`config.mk`:
```
export PLATFORM = ihp-sg13g2
export DESIGN_NAME = l1_ld_responder
export DESIGN_NICKNAME = d
export VERILOG_FILES = /design/src/rtl/l1_ld_responder.sv
export SDC_FILE = /design/constraint.sdc
export NUM_CORES = 2
export LEC_CHECK = 0
export BUFFER_PORTS_ARGS = -buffer_cell sg13g2_buf_2
export CAP_MARGIN = 0
export CORE_ASPECT_RATIO = 0.9
export CORE_UTILIZATION = 55
export CTS_CLUSTER_DIAMETER = 80
export DETAILED_ROUTE_END_ITERATION = 8
export GPL_TIMING_DRIVEN = 1
export PLACE_DENSITY_LB_ADDON = 0.2
export REMOVE_ABC_BUFFERS = 1
export SYNTH_ARGS = -nofsm -noshare
export SYNTH_HDL_FRONTEND = slang
export SYNTH_SLANG_ARGS = --single-unit
export TNS_END_PERCENT = 30
```
`constraint.sdc`:
```
create_clock -name clk_i -period 2.9 [get_ports clk_i]
set_clock_uncertainty 0.05 [all_clocks]
set_input_delay 0.435 -clock clk_i [delete_from_list [all_inputs] [get_ports clk_i]]
set_output_delay 0.435 -clock clk_i [all_outputs]
set_load 0.02 [all_outputs]
```
`src/rtl/l1_ld_responder.sv`:
```
// L1-side PTE responder for the page walker: table lookup, fixed-latency
// response pipeline with stall, one-cycle-late cancel, and fill/invalidate port.
module l1_ld_responder #(
  parameter int unsigned DEPTH    = 64,
  parameter int unsigned LAT      = 1,
  parameter logic [31:0] MISS_PTE = 32'hFFFF_F000
) (
  input  logic                     clk_i,
  input  logic                     resetn_i,
  input  logic [27:0]              l1_va_i,
  input  logic                     l1_va_vld_i,
  input  logic                     l1_cancel_i,
  input  logic                     stall_i,
  output logic [31:0]              l1_pa_o,
  output logic                     l1_vld_o,
  input  logic                     fill_we_i,
  input  logic [$clog2(DEPTH)-1:0] fill_idx_i,
  input  logic [31:0]              fill_data_i,
  input  logic                     inv_all_i,
  output logic [15:0]              cancel_cnt_o,
  output logic [15:0]              miss_cnt_o
);

  localparam int unsigned IW = $clog2(DEPTH);
  localparam int unsigned DW = 32;
  localparam int unsigned CW = 16;

  // Table storage (data is never reset; validity lives in ent_vld_q)
  logic [DW-1:0]    mem_q [DEPTH];
  logic [DEPTH-1:0] ent_vld_q, ent_vld_d;

  // Response pipeline, index 0 is stage 1, index LAT-1 drives the outputs
  logic             pvld_q  [LAT];
  logic             pvld_d  [LAT];
  logic [DW-1:0]    pdata_q [LAT];
  logic [DW-1:0]    pdata_d [LAT];

  logic [CW-1:0]    cancel_cnt_q, cancel_cnt_d;
  logic [CW-1:0]    miss_cnt_q, miss_cnt_d;

  logic [IW-1:0]    rd_idx_c;
  logic             rd_hit_c;
  logic [DW-1:0]    rd_data_c;
  logic             accept_c;
  logic             cancel_c;
  logic             out_kill_c;
  logic             unused_va_c;

  // Address decode: byte offset and upper bits are ignored, aliasing intended
  assign rd_idx_c    = l1_va_i[IW+1:2];
  assign unused_va_c = ^{l1_va_i[27:IW+2], l1_va_i[1:0]};

  // Table read sees pre-edge contents, giving read-before-write on fill
  assign rd_hit_c  = ent_vld_q[rd_idx_c];
  assign rd_data_c = rd_hit_c ? mem_q[rd_idx_c] : MISS_PTE;

  assign accept_c   = l1_va_vld_i & ~stall_i;
  assign cancel_c   = l1_cancel_i & ~stall_i & pvld_q[0];
  assign out_kill_c = (LAT == 1) ? cancel_c : 1'b0;

  assign l1_pa_o      = pdata_q[LAT-1];
  assign l1_vld_o     = pvld_q[LAT-1] & ~out_kill_c;
  assign cancel_cnt_o = cancel_cnt_q;
  assign miss_cnt_o   = miss_cnt_q;

  // Entry valid bits: invalidate-all, then fill wins for its own index
  always_comb begin
    ent_vld_d = ent_vld_q;
    if (inv_all_i) begin
      ent_vld_d = '0;
    end
    if (fill_we_i) begin
      ent_vld_d[fill_idx_i] = 1'b1;
    end
  end

  // Pipeline advance; a cancel drops the stage-1 load on its way to stage 2
  always_comb begin
    for (int i = 0; i < LAT; i++) begin
      pvld_d[i]  = pvld_q[i];
      pdata_d[i] = pdata_q[i];
    end
    if (!stall_i) begin
      pvld_d[0]  = accept_c;
      pdata_d[0] = rd_data_c;
      for (int i = 1; i < LAT; i++) begin
        pvld_d[i]  = pvld_q[i-1] & ~(cancel_c & (i == 1));
        pdata_d[i] = pdata_q[i-1];
      end
    end
  end

  // Saturating event counters
  always_comb begin
    cancel_cnt_d = cancel_cnt_q;
    miss_cnt_d   = miss_cnt_q;
    if (cancel_c && (cancel_cnt_q != '1)) begin
      cancel_cnt_d = cancel_cnt_q + CW'(1);
    end
    if (accept_c && !rd_hit_c && (miss_cnt_q != '1)) begin
      miss_cnt_d = miss_cnt_q + CW'(1);
    end
  end

  // Table data write port
  always_ff @(posedge clk_i) begin
    if (fill_we_i) begin
      mem_q[fill_idx_i] <= fill_data_i;
    end
  end

  // Resettable state
  always_ff @(posedge clk_i or negedge resetn_i) begin
    if (!resetn_i) begin
      ent_vld_q    <= '0;
      cancel_cnt_q <= '0;
      miss_cnt_q   <= '0;
      for (int i = 0; i < LAT; i++) begin
        pvld_q[i]  <= 1'b0;
        pdata_q[i] <= '0;
      end
    end else begin
      ent_vld_q    <= ent_vld_d;
      cancel_cnt_q <= cancel_cnt_d;
      miss_cnt_q   <= miss_cnt_d;
      for (int i = 0; i < LAT; i++) begin
        pvld_q[i]  <= pvld_d[i];
        pdata_q[i] <= pdata_d[i];
      end
    end
  end

endmodule

```
* Word level (Yosys, flattened, before mapping)
Memory sizes are Yosys's and may differ from the RTL's. Index checks and enable logic that the tools add are counted.
Storage, ports and cells: bits in registers 129, RAM bits 2048, input bits 73, output and inout bits 65, word-level logic and storage cells 34, memories 1
Memory list:
- mem_q | depth 64, width 32, read ports 1, clocked after memory_dff 0, write ports 1, RTL line 29 | logic [DW-1:0] mem_q [DEPTH];
Operators by class: $add $sub $neg 2, order comparisons 3, equality and inequality tests 2, multiplexer cells 9, bitwise gates (word level) 7, reduce and logical (&&, ||, !) cells 5
Operator list (number):
- 64-bit 2-to-1 mux | 2
- 64-bit OR | 1
- 16-bit by 1-bit adder with 16-bit output (second input constant) | 2
- 32-bit 2-to-1 mux | 1
- 16-bit inequality test (second input constant) | 2
- 6-bit by 7-bit less-than comparator with 1-bit output (second input constant) | 2
- 1-bit binary-select mux with 6-bit select | 1
- 1-bit demux with 6-bit select | 1
- 6-bit by 1-bit >= comparator with 1-bit output (second input constant) | 1
- 1-bit bitwise AND | 4
- 1-bit logical AND | 4
- 1-bit 2-to-1 mux | 4
- 1-bit NOT | 2
- 1-bit logical NOT | 1

* Logic depth before layout (Yosys ltp)
depth after elaboration 6, mapped depth 13, depth with buffers taken out 7

* Worst setup path before layout
Ideal clock, no wire load.
path type input -> register, from in l1_va_i[2], to reg miss_cnt_q[8] (netlist: miss_cnt_o[8]), library setup time 0.125 ns, arrival 1.617 ns, data required time 2.725 ns, setup slack 1.108 ns, stages on the path 11, path buffers 4, cell sequence buf_16 > buf_16 > mux4_1 > mux2_1 > a221oi_1 > o21ai_1 > and3_2 > buf_16 > buf_16 > nor4_2 > xor2_1
Between the ends: word-level cells in the longest chain between the ends 5
Ends and longest elaborated chain:
- from (decl) | RTL line 10 | input logic [27:0] l1_va_i,
- 1-bit binary-select mux with 6-bit select | RTL line 54 | assign rd_hit_c = ent_vld_q[rd_idx_c];
- 1-bit 2-to-1 mux (not written as such) | RTL line 54
- 1-bit logical NOT | RTL line 100 | if (accept_c && !rd_hit_c && (miss_cnt_q != '1)) begin
- 1-bit logical AND (2 in a row) | RTL line 100
- to (signal assigned) | RTL line 125 | miss_cnt_q <= miss_cnt_d;
- to (decl) | RTL line 39 | logic [CW-1:0] miss_cnt_q, miss_cnt_d;
Every way passes these cells. The select of a mux whose other input is x is not followed. A chain may end at the register's enable or synchronous reset.

* Final worst setup path
from in l1_va_i[2], to reg pdata_q, in the netlist l1_pa_o[20]
Between the ends: word-level cells in the longest chain between the ends 3, elaborated cells on any way between the ends 4, classes of those cells mux (3); memory (1)
Ends and longest elaborated chain:
- 1-bit binary-select mux with 6-bit select | RTL line 54
- 1-bit 2-to-1 mux (not written as such) | RTL line 54
- 32-bit 2-to-1 mux (*) | RTL line 55 | assign rd_data_c = rd_hit_c ? mem_q[rd_idx_c] : MISS_PTE;
- to (signal, indexed assignment) | RTL line 128 | pdata_q[i] <= pdata_d[i];
- to (decl) | RTL line 35 | logic [DW-1:0] pdata_q [LAT];
Every way passes the cells marked *; elsewhere a longest branch is shown, timed or not. The select of a mux whose other input is x is not followed.

==> flow_metrics.tcl <==
set metrics [dict create \
    ys_seq_area_share_pct 57.9 \
    synth_top_cells_by_area "dfrbpq_1 58%, mux2_1 21%, mux4_1 11%" \
    nWellTaps 0 \
    vias 60700 \
    crit_path_start "l1_va_i[2]" \
    rsz0062_at_grt "false" \
    yosysTopAreaCell "dfrbpq_1" \
    cts_sinks 2177 \
    root_buffer "buf_16" \
    fin_crit_sh_pct 80.0 \
    synthMuxAreaShare_pct 32.0 \
    max_cap_violations 0 \
    ys_warn_count 1 \
    grtUsageTotal_pct 13.6 \
    max-vdd-ir-drop_uv 9490 \
    path_clk_slew_ns 0.02 \
    synthesis.area_sq_mm 0.184 \
    post_drt_via_cell_ratio 6.38 \
    yosys-top-cells-count "2177 x dfrbpq_1, 2143 x mux2_1, 529 x mux4_1" \
    critPathRequiredTime_ns 3.20 \
    power-per-cell-area_mw_per_mm2 381 \
    power_uw 83300 \
    dieWidth_microns 645 \
    critPathCaptureType "register" \
    post-cts-setup-buffers 0 \
    clk_latency_ns 0.47 \
    final_max_slew_viol_count 0 \
    cts_tree "done" \
    synth_simple_gate_area_share_pct 2.27 \
    antenna_left 0 \
    drt-initial-drc-count 3420 \
    drive_gt1_share_pct 9.04 \
    syn_inst 6577 \
    r2r_slack_ns 1.01 \
    slew_headroom_pct 77.3 \
    min_path_type "primary input to register" \
    drv_fanout 2 \
    rr_startpoint "ent_vld_q[15]$_DFF_PN0_" \
    die_y_microns 584 \
    final.fill_count 14100 \
    synth.most_common_cell "dfrbpq_1" \
    cts_inserted_buffers 354 \
    status "finished, violations left" \
    io_buffers 115 \
    core_area_sq_mm 0.332 \
    tns_ns 0 \
    hold_buffers 0 \
    ys_seq_elements 2177 \
    dieArea_sq_mm 0.377 \
    worstSetupPathType "primary input to register" \
    violations "fanout limit" \
    endpoint "l1_pa_o[20]$_DFFE_PN0N_" \
    cts_buffer_depth 4 \
    gp_congestion 0.474 \
    yosys.area_share.xor_xnor_pct 0.205 \
    fin_nets 9529 \
    cts_max_level 6 \
    synth_cell_types 36 \
    tightest_slew_ns 0.570 \
    p_leak_uw 8.78 \
    wirelength_microns 411000 \
    pin_count 138 \
    std_cell_rows 144 \
    finalCriticalPeriod_ns 2.32 \
    synth_comb_area_leader "multiplexers" \
    areaGrowthSynthToFinish_pct 18.6 \
    synth_compound_area_share_pct 2.17 \
    grt_pass1_vias 65000 \
    yosysTopAreaCellShare_pct 57.9 \
    start_util_pct 55.5 \
    fmax_mhz 431 \
    r2r_cells 9 \
    drt-pass1-iter-count 5 \
    setup-violations-final 0 \
    synth_flop_cell "dfrbpq_1" \
    drc 0 \
    grt_max_degree 17 \
    antenna_found_initial 11 \
    crit_arrival_ns 2.61 \
    grt_pass1_wl_microns 579000 \
    hpwl_microns 306000 \
    syn_avg_cell_area_sq_um 28.0 \
    grt-ovfl-total 0 \
    wl_per_cell_microns 43.2 \
    post_cts_resized 0 \
    r2r_end "l1_pa_o[20]$_DFFE_PN0N_" \
    critical_path_peak_fanout 8 \
    hold_viol_final 0 \
    start_kind "primary input" \
]
-- cell type report --
| class | instances | area (sq um) | area share (%) |
|---|---|---|---|
| diodes | 4 | 21.8 | 0.00996 |
| clock buffers | 402 | 18200 | 8.34 |
| clock inverters | 1 | 5.44 | 0.00249 |
| inverters | 47 | 259 | 0.119 |
| multi-input cells | 3557 | 67600 | 30.9 |
| flip-flops and latches | 2177 | 107000 | 48.8 |
| tie cells | 2048 | 14900 | 6.80 |
| repair buffers | 1271 | 11000 | 5.02 |
-- cell families after synthesis --
family / after synthesis
and+or+nand+nor: 472
DFF: 2177
other: 1
buffers and inverters: 842
AOI/OAI and AO/OA: 387
xor gates and xnor gates: 26
muxes: 2672
-- power breakdown --
| part | switching, uW | internal [uW] |
|---|---|---|
| registers | 1410 | 45800 |
| logic | 2690 | 3570 |
| clock network | 9690 | 20100 |
-- worst min-delay path by stage --
stage,slack [ns],startpoint,depth (start not counted),endpoint
final,0.17,fill_data_i[14],2,mem_q[1][14]$_DFFE_PP_
after global routing,0.03,fill_data_i[29],2,mem_q[52][29]$_DFFE_PP_
after CTS,0.01,fill_data_i[29],2,mem_q[50][29]$_DFFE_PP_
after detailed placement,0.23,miss_cnt_o[4]$_DFFE_PN0P_,1,miss_cnt_o[4]$_DFFE_PN0P_
after global placement,0.23,miss_cnt_o[4]$_DFFE_PN0P_,1,miss_cnt_o[4]$_DFFE_PN0P_
after floorplan,0.22,ent_vld_q[18]$_DFF_PN0_,2,ent_vld_q[18]$_DFF_PN0_
-- per-layer routing --
metal	global-route usage (%)	wire length (microns)
Metal5	0.0170	328
Metal4	0.330	9960
Metal3	23.8	196000
Metal2	30.8	204000
-- critical path, stage by stage --
cell	delay (ns)
buf_2	0.22
buf_8	0.19
buf_8	0.13
buf_1	0.14
mux4_1	0.15
mux2_1	0.14
nor2_1	0.09
a21oi_1	0.14
a22oi_1	0.34
nand3_1	0.28
buf_2	0.19
mux2_1	0.12
-- state kept, by name, summed over array words and instances (netlist names) --
| signal | flops |
|---|---|
| l1_pa_o | 32 |
| ent_vld_q | 64 |
| miss_cnt_o | 16 |
| mem_q | 2048 |
| cancel_cnt_o | 16 |
| pvld_q | 1 |
-- stage by stage --
| stage | hold WS [ns] | instance area (sq um) | utilization [%] | setup slack, ns | std cells |
|---|---|---|---|---|---|
| finish | 0.170 | 219000 | 65.9 | 0.581 | 9507 |
| global route | 0.0256 | 219000 | 65.9 | 0.595 | 9503 |
| CTS | 0.0147 | 219000 | 65.9 | 0.717 | 9503 |
| detailed placement | 0.230 | 200000 | 60.4 | 0.0734 | 9100 |
| global placement | 0.226 | 200000 | 60.4 | 0.0208 | 9100 |
| floorplan | 0.216 | 189000 | - | 0.443 | 7829 |
-- cell usage in the layout, fill, tap and decap left out, drive strengths merged --
cell type  instances
dfrbpq          2177
mux2            2143
tiehi           2048
buf             1673
mux4             529
a22oi            133
o21ai            132
nand2b           106
nor2              96
nand2             95
a21oi             73
inv               48
and2              45
a221oi            44
nand3             39
nor2b             33
xor2              15
and3              14
nor3              12
xnor2             11
nor4              10
or2                8
nand4              7
a21o               5
antennanp          4
nand3b             4
and4               3
Note: power is estimated with default switching activity, not from simulation.
